[src/rtl/max7219_pkg.sv]
// ---------------------------------------------------------------------------
// max7219_pkg
// Shared definitions for the MAX7219-compatible SPI receiver:
//   - register address map (REG_NOOP .. REG_TEST)
//   - receive FSM state encoding
//   - Code-B font lookup used when digit decoding is compiled in
// ---------------------------------------------------------------------------
package max7219_pkg;

    localparam logic [3:0] REG_NOOP       = 4'h0;
    localparam logic [3:0] REG_DIGIT0     = 4'h1;
    localparam logic [3:0] REG_DIGIT7     = 4'h8;
    localparam logic [3:0] REG_DECODE     = 4'h9;
    localparam logic [3:0] REG_INTENSITY  = 4'hA;
    localparam logic [3:0] REG_SCAN_LIMIT = 4'hB;
    localparam logic [3:0] REG_SHUTDOWN   = 4'hC;
    localparam logic [3:0] REG_TEST       = 4'hF;

    localparam int BIT_CNT_W = 8;

    typedef enum logic [1:0] {
        ST_IDLE  = 2'd0,
        ST_SHIFT = 2'd1,
        ST_LATCH = 2'd2
    } rx_state_e;

    // Segment pattern {A,B,C,D,E,F,G} for a Code-B character.
    function automatic logic [6:0] code_b_font(input logic [3:0] code);
        logic [6:0] seg;
        case (code)
            4'h0: seg = 7'h7E;
            4'h1: seg = 7'h30;
            4'h2: seg = 7'h6D;
            4'h3: seg = 7'h79;
            4'h4: seg = 7'h33;
            4'h5: seg = 7'h5B;
            4'h6: seg = 7'h5F;
            4'h7: seg = 7'h70;
            4'h8: seg = 7'h7F;
            4'h9: seg = 7'h7B;
            4'hA: seg = 7'h01;  // '-'
            4'hB: seg = 7'h4F;  // 'E'
            4'hC: seg = 7'h37;  // 'H'
            4'hD: seg = 7'h0E;  // 'L'
            4'hE: seg = 7'h67;  // 'P'
            default: seg = 7'h00;  // blank
        endcase
        return seg;
    endfunction

endpackage

[src/rtl/max7219_rx_xclockd.sv]
// ---------------------------------------------------------------------------
// xclockd
// Multi-stage flop synchronizer for asynchronous inputs.
// Ports:
//   clk_in   destination clock
//   init_n   asynchronous active-low reset (stages load RST_VAL)
//   async_i  asynchronous input bus (BUS_WIDTH)
//   sync_o   synchronized output, STAGES flops after async_i
// ---------------------------------------------------------------------------
module xclockd #(
    parameter int                   BUS_WIDTH = 1,
    parameter int                   STAGES    = 2,
    parameter logic [BUS_WIDTH-1:0] RST_VAL   = '0
) (
    input  logic                 clk_in,
    input  logic                 init_n,
    input  logic [BUS_WIDTH-1:0] async_i,
    output logic [BUS_WIDTH-1:0] sync_o
);

    logic [BUS_WIDTH-1:0] stage_q [STAGES];

    always_ff @(posedge clk_in or negedge init_n) begin
        if (!init_n) begin
            for (int i = 0; i < STAGES; i++) stage_q[i] <= RST_VAL;
        end else begin
            stage_q[0] <= async_i;
            for (int i = 1; i < STAGES; i++) stage_q[i] <= stage_q[i-1];
        end
    end

    assign sync_o = stage_q[STAGES-1];

endmodule

[src/rtl/max7219_rx.sv]
// ---------------------------------------------------------------------------
// max7219_rx
// MAX7219-compatible SPI receiver (display-chip end of the link).
// Oversamples SPI_CLK/SPI_MOSI/SPI_CS, shifts frames in MSB first, drives a
// daisy-chain SPI_DOUT and commits the last FRAME_BITS bits on CS rising edge.
// Ports:
//   clk_in, init_n            system clock, async active-low reset
//   SPI_CLK/SPI_MOSI/SPI_CS   serial link inputs (CPOL=0, CS active low)
//   SPI_DOUT                  shift-register MSB, updated on SPI_CLK fall
//   rd_addr/rd_data           digit read port (combinational)
//   decode_mode .. disp_test  control register outputs
//   frame_valid/frame_err     one-cycle commit / framing-error pulses
// Build option: MAX7219_RX_DECODE_EN enables Code-B decoding on rd_data.
// ---------------------------------------------------------------------------
module max7219_rx
    import max7219_pkg::*;
#(
    parameter int SYNC_STAGES = 2,
    parameter int FRAME_BITS  = 16
) (
    input  logic       clk_in,
    input  logic       init_n,
    input  logic       SPI_CLK,
    input  logic       SPI_MOSI,
    input  logic       SPI_CS,
    output logic       SPI_DOUT,
    input  logic [2:0] rd_addr,
    output logic [7:0] rd_data,
    output logic [7:0] decode_mode,
    output logic [3:0] intensity,
    output logic [2:0] scan_limit,
    output logic       shutdown_n,
    output logic       disp_test,
    output logic       frame_valid,
    output logic       frame_err
);

    localparam logic [BIT_CNT_W-1:0] FRAME_LEN = BIT_CNT_W'(FRAME_BITS);
    // Index order: 0 = SPI_CLK, 1 = SPI_MOSI, 2 = SPI_CS (idles high).
    localparam logic [2:0] SYNC_RST = 3'b100;

    // ---------------- input synchronizers and edge detection --------------
    logic [2:0] pin_raw;
    logic [2:0] pin_sync;
    logic [2:0] pin_prev_q;

    assign pin_raw = {SPI_CS, SPI_MOSI, SPI_CLK};

    generate
        for (genvar gi = 0; gi < 3; gi++) begin : g_sync
            xclockd #(
                .BUS_WIDTH (1),
                .STAGES    (SYNC_STAGES),
                .RST_VAL   (SYNC_RST[gi])
            ) u_sync (
                .clk_in  (clk_in),
                .init_n  (init_n),
                .async_i (pin_raw[gi]),
                .sync_o  (pin_sync[gi])
            );
        end
    endgenerate

    always_ff @(posedge clk_in or negedge init_n) begin
        if (!init_n) pin_prev_q <= SYNC_RST;
        else         pin_prev_q <= pin_sync;
    end

    logic clk_rise, clk_fall, cs_rise, cs_fall, mosi;
    assign clk_rise = pin_sync[0] & ~pin_prev_q[0];
    assign clk_fall = ~pin_sync[0] & pin_prev_q[0];
    assign mosi     = pin_sync[1];
    assign cs_rise  = pin_sync[2] & ~pin_prev_q[2];
    assign cs_fall  = ~pin_sync[2] & pin_prev_q[2];

    // ---------------- receive FSM and shift register ----------------------
    rx_state_e               state_q, state_d;
    logic [FRAME_BITS-1:0]   sreg_q, sreg_d;
    logic [BIT_CNT_W-1:0]    bit_cnt_q, bit_cnt_d;
    logic                    dout_q, dout_d;
    logic                    cs_fall_pend_q, cs_fall_pend_d;

    always_comb begin
        state_d        = state_q;
        sreg_d         = sreg_q;
        bit_cnt_d      = bit_cnt_q;
        dout_d         = dout_q;
        cs_fall_pend_d = 1'b0;
        case (state_q)
            ST_IDLE: begin
                if (cs_fall || cs_fall_pend_q) begin
                    state_d   = ST_SHIFT;
                    bit_cnt_d = '0;
                end
            end
            ST_SHIFT: begin
                // A clock edge sampled together with CS rise is still shifted.
                if (clk_rise) begin
                    sreg_d = {sreg_q[FRAME_BITS-2:0], mosi};
                    if (bit_cnt_q != '1) bit_cnt_d = bit_cnt_q + 1'b1;
                end
                if (clk_fall) dout_d = sreg_q[FRAME_BITS-1];
                if (cs_rise)  state_d = ST_LATCH;
            end
            ST_LATCH: begin
                state_d = ST_IDLE;
                // A new frame starting right after the commit must not be lost.
                cs_fall_pend_d = cs_fall;
            end
            default: state_d = ST_IDLE;
        endcase
    end

    always_ff @(posedge clk_in or negedge init_n) begin
        if (!init_n) begin
            state_q        <= ST_IDLE;
            sreg_q         <= '0;
            bit_cnt_q      <= '0;
            dout_q         <= 1'b0;
            cs_fall_pend_q <= 1'b0;
        end else begin
            state_q        <= state_d;
            sreg_q         <= sreg_d;
            bit_cnt_q      <= bit_cnt_d;
            dout_q         <= dout_d;
            cs_fall_pend_q <= cs_fall_pend_d;
        end
    end

    assign SPI_DOUT = dout_q;

    // ---------------- commit decode ---------------------------------------
    logic       in_latch, commit_ok, commit_err;
    logic [3:0] wr_addr;
    logic [7:0] wr_data;

    assign in_latch   = (state_q == ST_LATCH);
    assign commit_ok  = in_latch && (bit_cnt_q >= FRAME_LEN);
    assign commit_err = in_latch && ((bit_cnt_q < FRAME_LEN) ||
                                     ((bit_cnt_q % FRAME_LEN) != '0));
    assign wr_addr    = sreg_q[11:8];
    assign wr_data    = sreg_q[7:0];

    // Command nibble above the address is don't-care on this chip.
    logic unused_cmd;
    assign unused_cmd = ^sreg_q[FRAME_BITS-2:12];

    // ---------------- register file ----------------------------------------
    logic [7:0] digit_q [8];
    logic [7:0] decode_q;
    logic [3:0] intensity_q;
    logic [2:0] scan_limit_q;
    logic       shutdown_n_q, disp_test_q;
    logic       frame_valid_q, frame_err_q;

    always_ff @(posedge clk_in or negedge init_n) begin
        if (!init_n) begin
            for (int i = 0; i < 8; i++) digit_q[i] <= '0;
            decode_q      <= '0;
            intensity_q   <= '0;
            scan_limit_q  <= '0;
            shutdown_n_q  <= 1'b0;
            disp_test_q   <= 1'b0;
            frame_valid_q <= 1'b0;
            frame_err_q   <= 1'b0;
        end else begin
            frame_valid_q <= commit_ok;
            frame_err_q   <= commit_err;
            if (commit_ok) begin
                case (wr_addr)
                    REG_NOOP:       ;
                    REG_DECODE:     decode_q     <= wr_data;
                    REG_INTENSITY:  intensity_q  <= wr_data[3:0];
                    REG_SCAN_LIMIT: scan_limit_q <= wr_data[2:0];
                    REG_SHUTDOWN:   shutdown_n_q <= wr_data[0];
                    REG_TEST:       disp_test_q  <= wr_data[0];
                    default: begin
                        if (wr_addr >= REG_DIGIT0 && wr_addr <= REG_DIGIT7)
                            digit_q[3'(wr_addr - REG_DIGIT0)] <= wr_data;
                    end
                endcase
            end
        end
    end

    assign decode_mode = decode_q;
    assign intensity   = intensity_q;
    assign scan_limit  = scan_limit_q;
    assign shutdown_n  = shutdown_n_q;
    assign disp_test   = disp_test_q;
    assign frame_valid = frame_valid_q;
    assign frame_err   = frame_err_q;

    // ---------------- digit read port --------------------------------------
`ifdef MAX7219_RX_DECODE_EN
    logic [7:0] rd_raw;
    always_comb begin
        rd_raw = digit_q[rd_addr];
        if (decode_q[rd_addr]) rd_data = {rd_raw[7], code_b_font(rd_raw[3:0])};
        else                   rd_data = rd_raw;
    end
`else
    assign rd_data = digit_q[rd_addr];
`endif

endmodule

[config.mk]
export PLATFORM = asap7
export DESIGN_NAME = max7219_rx
export DESIGN_NICKNAME = d
export VERILOG_FILES = /design/src/rtl/max7219_pkg.sv /design/src/rtl/max7219_rx_xclockd.sv /design/src/rtl/max7219_rx.sv
export SDC_FILE = /design/constraint.sdc
export NUM_CORES = 1
export LEC_CHECK = 0
export BUFFER_PORTS_ARGS = -buffer_cell BUFx4_ASAP7_75t_R
export CAP_MARGIN = 20
export CELL_PAD_IN_SITES_DETAIL_PLACEMENT = 1
export CELL_PAD_IN_SITES_GLOBAL_PLACEMENT = 1
export CORE_AREA = 2 2 15.4 15.6
export CORNER = BC
export CTS_CLUSTER_DIAMETER = 50
export CTS_CLUSTER_SIZE = 14
export DETAILED_ROUTE_END_ITERATION = 10
export DIE_AREA = 0 0 17.4 17.6
export GPL_ROUTABILITY_DRIVEN = 0
export GPL_TIMING_DRIVEN = 0
export PLACE_DENSITY_LB_ADDON = 0.1
export REMOVE_ABC_BUFFERS = 1
export SYNTH_ARGS = -nofsm -noshare
export SYNTH_HDL_FRONTEND = slang
export SYNTH_SLANG_ARGS = --single-unit
export TNS_END_PERCENT = 10
[constraint.sdc]
# times in ps, capacitances in fF
create_clock -name clk_in -period 277 [get_ports clk_in]
set_input_delay 55.4 -clock clk_in [delete_from_list [all_inputs] [get_ports clk_in]]
set_output_delay 55.4 -clock clk_in [all_outputs]
set_load 5 [all_outputs]
==> results of run 1 <==
[flip-flops by register name, summed over array words and instances (netlist names), 2 cells and up]
name                   flops
scan_limit                 3
decode_mode                8
g_sync.u_sync.stage_q      3
pin_prev_q                 2
digit_q                   64
state_q                    2
bit_cnt_q                  8
g_sync.u_sync.sync_o       3
sreg_q                    16
intensity                  4
[layer usage]
layer  global-route usage  vias up  routed length (um)
M6                      0        0                   0
M1                      -     2100                   -
M2                 0.1495     3320                 638
M4                0.01914       36                 104
M5                0.01753        0                  30
M7                      0        -                   0
M3                 0.1709      224                1018
[placed cells by master, fill, tap and decap left out]
cell and n:
BUFx8 6, BUFx4f 1, AO221x2 2, NAND2x1 69
NOR2x1 12, AND2x2 56, TIEHIx1 119, NOR2x2 2
INVx3 4, OA211x2 27, OR4x1 7, BUFx2 5
OA21x2 52, BUFx10 16, INVx2 2, OR2x2 14
INVx1 69, DFFASRHQNx1 119, AOI21x1 55, BUFx4 35
OR5x1 4, OR3x2 3, BUFx12 3, OR3x1 17
AO21x1 16, AND4x1 9, AO32x1 1, AND4x2 1
OAI21x1 10, INVx4 2, AND3x1 5
[logic make-up (layout without fill, tap and decap cells)]
group	count (synthesis)	after routing
other	1	119
AND/OR/NAND/NOR	199	199
AO/OA/AOI/OAI	163	163
flip-flops	119	119
buffers and inverters	109	143
[area by class of cell]
class / instances / share of cell area
flip-flops and latches: 119 / 0.4437
multi-input cells: 362 / 0.3524
clock buffers: 28 / 0.05177
tie cells: 119 / 0.05120
repair buffers: 38 / 0.03743
inverters: 73 / 0.03227
well taps: 98 / 0.02811
clock inverters: 4 / 0.003155
[where the power goes]
group | switching (mW) | internal [mW]
sequential | 0.152 | 0.499
combinational | 0.164 | 0.0978
clock | 0.271 | 0.526
total | 0.587 | 1.12
[worst max-delay path by stage]
stage	startpoint	endpoint	slack [ps]	depth (start not counted)
floorplan	bit_cnt_q[6]	digit_q[8]	56	5
global placement	rd_addr[0]	rd_data[1]	-30	6
detailed placement	rd_addr[0]	rd_data[1]	-32	6
CTS	rd_addr[0]	rd_data[7]	6	6
global route	rd_addr[0]	rd_data[7]	0.9	6
finish	rd_addr[0]	rd_data[7]	4	6
[metrics by stage]
step / util / power, mW / instance area (sq um) / TNS (ps)
floorplan: - / 0.8186 / 89.38 / 0
global placement: 0.5429 / 0.9149 / 95.81 / -221.9
detailed placement: 0.5429 / 0.9205 / 95.81 / -239.4
CTS: 0.5761 / 1.716 / 101.7 / 0
global route: 0.5761 / 1.761 / 101.7 / 0
finish: 0.5761 / 1.709 / 101.7 / 0
[repair_timing]
item | in CTS | in global routing
setup endpoints to repair | 8 | 8
hold buffers | 3 | 0
hold endpoints to repair | 3 | 0
setup buffers | 0 | 0
gates resized for setup | 3 | 1
pin swaps | 0 | 0
[critical path: stages]
cell	delay [ps]
BUFx4	30
INVx3	28
OA211x2	36
OR3x1	22
OA21x2	14
BUFx4	21
==> results.cfg, run 1 <==
[clocking]
cts_max_level = 4
clk_latency_ps = 63
root_buffer = BUFx4
clkTransAtPathRegs_ps = 11
cts_tree = built
clockBufferDepth = 2
numCtsBuffers = 17
clkSinkCount = 119

[cells_and_area]
num-nets-final = 738
drive_above_1_share = 0.3109
area_growth_pct = 16.66
multi_input_area_sq_um = 35.82
fill_cells = 1216
seqCellArea_sq_um = 45.11
layoutNonFillerInstCount = 841
n_antenna_cell = 0

[detailed_routing]
vias = 5680
drc = 0
drt_wl_total_um = 1792
ant_nets = 0
drt_iter0_markers = 112
routed_wire_length_per_instance_um = 2.131
viasPerCell = 6.754
drtPass1Iterations = 4

[placed_design]
dpl.hpwl_um = 1238
port_buffers = 35
place_inst = 806
pre_cts_slack_ps = -32.29

[die]
die_area_sq_um = 306.2
core_sq_um = 176.5
chipHeight_um = 17.60
die_x_um = 17.40
initial_utilization = 0.4938
rows = 49
io_pins = 36

[setup_path]
reg2reg_from = bit_cnt_q[6]
rr_endpoint = digit_q[8]
critPathMaxFanout = 34
startpoint_type = primary input
cp.arrival_ps = 218
reg2reg_setup_slack_ps = 33
worstSetupEndpointType = output port
reg2regPathDepth = 5
worstPathRequired_ps = 222
path_class = primary input to output port

[yosys]
synth.ff_latch_count = 119
synth_comb_area_leader = simple AND/OR/NAND/NOR gates
synth_cell_types = 27
yosysTopAreaCell = DFFASRHQNx1
synth-compound-area-share = 0.2051
yosys-top-cells-area = DFFASRHQNx1 (52%), AOI21x1 (7.4%), NAND2x1 (6.9%)
synth-main-ff-cell = DFFASRHQNx1
syn_avg_cell_area_sq_um = 0.1475
synth_top_cell_area_share = 0.5177
synth_top_cells_by_count = DFFASRHQNx1 (119), INVx1 (71), NAND2x1 (69)
synth_seq_area_share = 0.5177
syn_area_sq_um = 87.15
synth_most_common_cell = DFFASRHQNx1
netlist_instances = 591
yosys.area_share.simple = 0.2060
async_reset_ff_frac = 1.000
synth_fa_ha_area_frac = 0
synth_xor_xnor_area_share = 0
yosys_warnings = 1

[timing]
fin_crit_ps = 273.5
finalCritPeriodShare = 0.9873
timing.fmax_mhz = 3657
slew_headroom = 0.1695
rsz0062_at_grt = no
final_max_slew_viol_count = 0
final_hold_viol_count = 0
tightest_slew_ps = 265.8
layout_setup_ws_ps = 3.527
setup_viol = 0
hold_slack_ps = 7.273
fin_skew_ps = 5.868

[min_path]
holdPathEnd = g_sync[1].u_sync.stage_q[1]
min_path_type = primary input to flip-flop
min_from = SPI_MOSI
holdPathStages = 2

[global_route]
grt_pass1_wl_um = 2886
grt_max_degree = 120
grt_util_all_layers = 0.07419
overflow = 0
first_global_vias = 5530

[pwr]
ir_drop_mv = 6.186
power_density_nw_per_um2 = 16810
p_leak_nw = 51.75

[job]
drv_cap = 0

[run_status]
outcome = finished, final reports clean
No activity file was read; power rests on OpenSTA's default activity.
==> inputs of run 2 (changes only) <==
--- a/config.mk
+++ b/config.mk
@@ -9,16 +9,18 @@
 export CAP_MARGIN = 20
 export CELL_PAD_IN_SITES_DETAIL_PLACEMENT = 1
 export CELL_PAD_IN_SITES_GLOBAL_PLACEMENT = 1
-export CORE_AREA = 2 2 15.4 15.6
+export CORE_AREA = 1.2 1.2 14.6 14.8
 export CORNER = BC
 export CTS_CLUSTER_DIAMETER = 50
 export CTS_CLUSTER_SIZE = 14
 export DETAILED_ROUTE_END_ITERATION = 10
-export DIE_AREA = 0 0 17.4 17.6
+export DIE_AREA = 0 0 15.8 16
 export GPL_ROUTABILITY_DRIVEN = 0
 export GPL_TIMING_DRIVEN = 0
+export MAX_ROUTING_LAYER = M5
 export PLACE_DENSITY_LB_ADDON = 0.1
 export REMOVE_ABC_BUFFERS = 1
+export SKIP_CTS_REPAIR_TIMING = 1
 export SYNTH_ARGS = -nofsm -noshare
 export SYNTH_HDL_FRONTEND = slang
 export SYNTH_SLANG_ARGS = --single-unit
==> run 2 against run 1 <==
Compared with the run above:
- the run now ends with slew limit unresolved
- sequential power barely moved
- combinational power hardly changed
- final cell count stayed put
- register-to-register slack about the same
- count of clock-buffer cells in the layout is 1 higher
- maximum frequency fell by 0.20%
- core utilization is 0.15 points higher
- clock power rose by 4.6%
- sequential cell count stayed put
- largest cell class unchanged
- largest power group unchanged
==> results.cfg, run 2 (synthesis gave the netlist of run 1 again) <==
[cells_and_area]
final_cell_area_sq_um = 101.9
n_antenna_cell = 0
final_util = 0.5776
num-nets-final = 738
area_growth_pct = 16.96
reg_top3 = digit_q: 64 flops, sreg_q: 16 flops
mostFrequentLayoutCells = DFFASRHQNx1 (119), TIEHIx1 (119), INVx1 (69), NAND2x1 (69), AND2x2 (56)
drive_above_1_share = 0.3109
largest_register_ffs = 64
fill_cells = 1231
largest_register = digit_q

[global_route]
first_global_vias = 5580
grt_max_degree = 120
grt_pass1_wl_um = 2831
grt_util_all_layers = 0.1149
overflow = 0

[timing]
finalCritPeriodShare = 0.9892
final_hold_viol_count = 0
slew_headroom = -0.1570
tightest_slew_ps = 370.2
timing.fmax_mhz = 3649
fin_skew_ps = 3.910
rsz0062_at_grt = no
final_max_slew_viol_count = 54
setup_tns_ps = 0
fin_crit_ps = 274.0
layout_setup_ws_ps = 2.979
setup_viol = 0

[detailed_routing]
drc = 0
drt_wl_total_um = 1760
vias = 5616
drt_iter0_markers = 145
drtPass1Iterations = 5
ant_nets = 0
routed_wire_length_per_instance_um = 2.093
viasPerCell = 6.678

[min_path]
min_path_type = primary input to async pin

[setup_path]
worstPathRequired_ps = 222
rr_endpoint = digit_q[8]
cp.arrival_ps = 219
reg2reg_from = bit_cnt_q[6]
critPathMaxFanout = 41
reg2regPathDepth = 5
worstSetupEndpointType = output port
startpoint = rd_addr[1]
path_class = primary input to output port
reg2reg_setup_slack_ps = 33
cp-endpoint = rd_data[1]
startpoint_type = primary input

[clocking]
cts_max_level = 4
root_buffer = BUFx4
cts_tree = built
clkTransAtPathRegs_ps = 11
clk_latency_ps = 61
clockBufferDepth = 2
numCtsBuffers = 17
clkSinkCount = 119

[die]
core_sq_um = 176.5
rows = 49
chipHeight_um = 16
die_area_sq_um = 252.8
initial_utilization = 0.4938
io_pins = 36
die_x_um = 15.80

[placed_design]
dpl.hpwl_um = 1198
dpl_cell_area_sq_um = 95.81
pre_cts_slack_ps = -32.44
port_buffers = 35

[pwr]
ir_drop_mv = 5.698
p_leak_nw = 52.07
power_density_nw_per_um2 = 17100

[job]
drv_cap = 0

[run_status]
violations = slew limit
outcome = complete, but fails checks
[run 2: changes by cell type in the layout (fill, tap and decap cells not counted)]
cell	before	now
BUFx12	3	6
BUFx8	6	4
BUFx4	35	36
BUFx4f	1	0
INVx3	4	3
[run 2: how the worst min path moves through the flow]
stage	start	endpoint	slack, ps	cells past startpoint
floorplan	init_n	g_sync[2].u_sync.stage_q[1]	30	0
global placement	g_sync[1].u_sync.stage_q[1]	g_sync[1].u_sync.sync_o	31	1
detailed placement	g_sync[1].u_sync.stage_q[1]	g_sync[1].u_sync.sync_o	31	1
CTS	SPI_CLK	g_sync[0].u_sync.stage_q[1]	-5	1
global route	SPI_CLK	g_sync[0].u_sync.stage_q[1]	6	2
finish	init_n	digit_q[21]	5	1
[run 2: critical path, cell delays in order]
cell     delay [ps]
BUFx4            36
INVx2            22
OA211x2          35
AO21x1           17
OA21x2           18
BUFx4            22
[run 2: report_power, final]
| group | switching (mW) | internal (mW) |
|---|---|---|
| Combinational | 0.162 | 0.0977 |
| Clock | 0.270 | 0.564 |
| Sequential | 0.150 | 0.499 |
[run 2: layout make-up]
| type | instances | area [sq um] | area share |
|---|---|---|---|
| multi-input cells | 362 | 35.82 | 0.3515 |
| inverters | 73 | 3.295 | 0.03233 |
| tie cells | 119 | 5.205 | 0.05107 |
| flip-flops and latches | 119 | 45.11 | 0.4426 |
| well taps | 98 | 2.858 | 0.02804 |
| repair buffers | 38 | 3.791 | 0.03719 |
| clock buffers | 29 | 5.613 | 0.05507 |
| clock inverters | 3 | 0.2333 | 0.002289 |
[run 2: layer usage]
layer / track usage / wire, um
M3: 0.1994 / 999
M7: - / 0
M4: 0.01800 / 76
M5: 0.02506 / 38
M2: 0.1833 / 645
M6: - / 0
[run 2: stage by stage]
step / hold WS, ps / total power, mW / std cells
CTS: -4.709 / 1.751 / 838
floorplan: 29.61 / 0.8186 / 673
detailed placement: 31.44 / 0.9167 / 806
global placement: 31.40 / 0.9115 / 806
finish: 4.569 / 1.743 / 841
global route: 5.508 / 1.798 / 841
==> inputs of run 3 (changes only) <==
--- a/config.mk
+++ b/config.mk
@@ -9,12 +9,11 @@
 export CAP_MARGIN = 20
 export CELL_PAD_IN_SITES_DETAIL_PLACEMENT = 1
 export CELL_PAD_IN_SITES_GLOBAL_PLACEMENT = 1
-export CORE_AREA = 1.2 1.2 14.6 14.8
+export CORE_AREA = 3 3 16.4 16.6
 export CORNER = BC
 export CTS_CLUSTER_DIAMETER = 50
-export CTS_CLUSTER_SIZE = 14
 export DETAILED_ROUTE_END_ITERATION = 10
-export DIE_AREA = 0 0 15.8 16
+export DIE_AREA = 0 0 19.4 19.6
 export GPL_ROUTABILITY_DRIVEN = 0
 export GPL_TIMING_DRIVEN = 0
 export MAX_ROUTING_LAYER = M5
==> run 3 against run 2 <==
Compared with the run above:
- the flow now finishes without violations
- via count shrank 0.14%
- critical path type unchanged
- critical endpoint is now rd_data[7]
- highest routed layer unchanged
- final area increased by 0.23%
- clock skew grew 1.1 ps
==> results.cfg, run 3 (synthesis gave the netlist of run 1 again) <==
[timing]
timing.fmax_mhz = 3678
fin_skew_ps = 5.033
fin_crit_ps = 271.9
setup_viol = 0
rsz0062_at_grt = no
finalCritPeriodShare = 0.9815
slew_headroom = 0.5256
final_max_slew_viol_count = 0
final_hold_viol_count = 0
tightest_slew_ps = 151.8

[pwr]
ir_drop_mv = 6.379
power_density_nw_per_um2 = 17000
p_leak_nw = 52.34

[setup_path]
reg2reg_setup_slack_ps = 30
crit_buf_inv = 3
cp_top_family = buffers and inverters
reg2regPathDepth = 5
crit_top_cell = BUFx4
cp.arrival_ps = 216
rr_endpoint = digit_q[8]
worstSetupEndpointType = output port
max_stage_delay_ps = 34
crit_chain = BUFx4, INVx4, OA211x2, OR3x1, OA21x2, BUFx4
path_class = primary input to output port
startpoint_type = primary input
cp_slowest_cell = OA211x2
critPathMaxFanout = 34
worstPathRequired_ps = 222
reg2reg_from = bit_cnt_q[6]

[clocking]
clk_latency_ps = 62
clkTransAtPathRegs_ps = 11
numCtsBuffers = 17
cts_tree = built
cts_max_level = 4
clkSinkCount = 119
clockBufferDepth = 2
root_buffer = BUFx4

[cells_and_area]
drive_above_1_share = 0.3109
fill_cells = 1221
multi_input_area_sq_um = 35.82
final_cell_area_sq_um = 102.2
area_growth_pct = 17.23
mostFrequentLayoutCells = DFFASRHQNx1 (119), TIEHIx1 (119), INVx1 (69), NAND2x1 (69), AND2x2 (56)
n_antenna_cell = 0
reg_top3 = digit_q: 64 flops, sreg_q: 16 flops
seqCellArea_sq_um = 45.11
largest_register = digit_q
num-nets-final = 739
largest_register_ffs = 64
layoutNonFillerInstCount = 841

[global_route]
grt_max_degree = 120
overflow = 0
grt_pass1_wl_um = 2920
grt_util_all_layers = 0.07719
first_global_vias = 5448

[detailed_routing]
viasPerCell = 6.668
drt_wl_total_um = 1830
ant_nets = 0
drt_iter0_markers = 84
vias = 5608
drtPass1Iterations = 4
routed_wire_length_per_instance_um = 2.176
drc = 0

[run_status]
outcome = finished, final reports clean

[placed_design]
dpl.hpwl_um = 1249
port_buffers = 35
dpl_cell_area_sq_um = 95.81
place_inst = 806

[die]
initial_utilization = 0.4938
die_x_um = 19.40
io_pins = 36
core_sq_um = 176.5
die_area_sq_um = 380.2
chipHeight_um = 19.60
rows = 49

[min_path]
holdPathStages = 2
min_from = SPI_MOSI
holdPathEnd = g_sync[1].u_sync.stage_q[1]
min_path_type = primary input to flip-flop

[job]
drv_cap = 0
## run 3: final cells by class
class | instances | area share
tie | 119 | 0.05095
sequential | 119 | 0.4416
tap | 98 | 0.02797
clock inverter | 3 | 0.002426
multi-input combinational | 362 | 0.3506
inverter | 73 | 0.03225
clock buffer | 28 | 0.05380
timing repair buffer | 39 | 0.04039
## run 3: worst max-delay path by stage
stage	from	end	depth (start not counted)
global placement	rd_addr[0]	rd_data[7]	6
floorplan	bit_cnt_q[6]	digit_q[8]	5
detailed placement	rd_addr[0]	rd_data[7]	6
CTS	rd_addr[0]	rd_data[7]	6
global route	rd_addr[0]	rd_data[7]	6
finish	rd_addr[0]	rd_data[7]	6
## run 3: metrics by stage
step	setup TNS (ps)	utilization	hold slack, ps	total power [mW]	setup WS, ps
2_1_floorplan	0	-	29.61	0.8186	56.09
3_3_place_gp	-263.2	0.5429	31.18	0.9120	-35.41
3_5_place_dp	-258.4	0.5429	31.38	0.9178	-33.98
4_1_cts	-264.7	0.5755	-4.052	1.741	-34.73
5_1_grt	0	0.5789	4.550	1.792	0.7419
6_report	0	0.5789	8.181	1.737	5.136
## run 3: per-layer routing
layer	vias to the layer above	routed length [um]	global-route usage
M1	2101	-	-
M2	3240	675	0.1212
M3	226	1023	0.1333
M4	41	104	0.01650
M5	0	27	0.01394
M6	0	0	-
M7	-	0	-
## run 3: report_power, final
group          total, mW  switching, mW  internal (mW)  leakage [nW]
Clock              0.826          0.270          0.556          5.38
Combinational      0.263          0.163         0.0995          34.5
Sequential         0.648          0.150          0.498          12.5
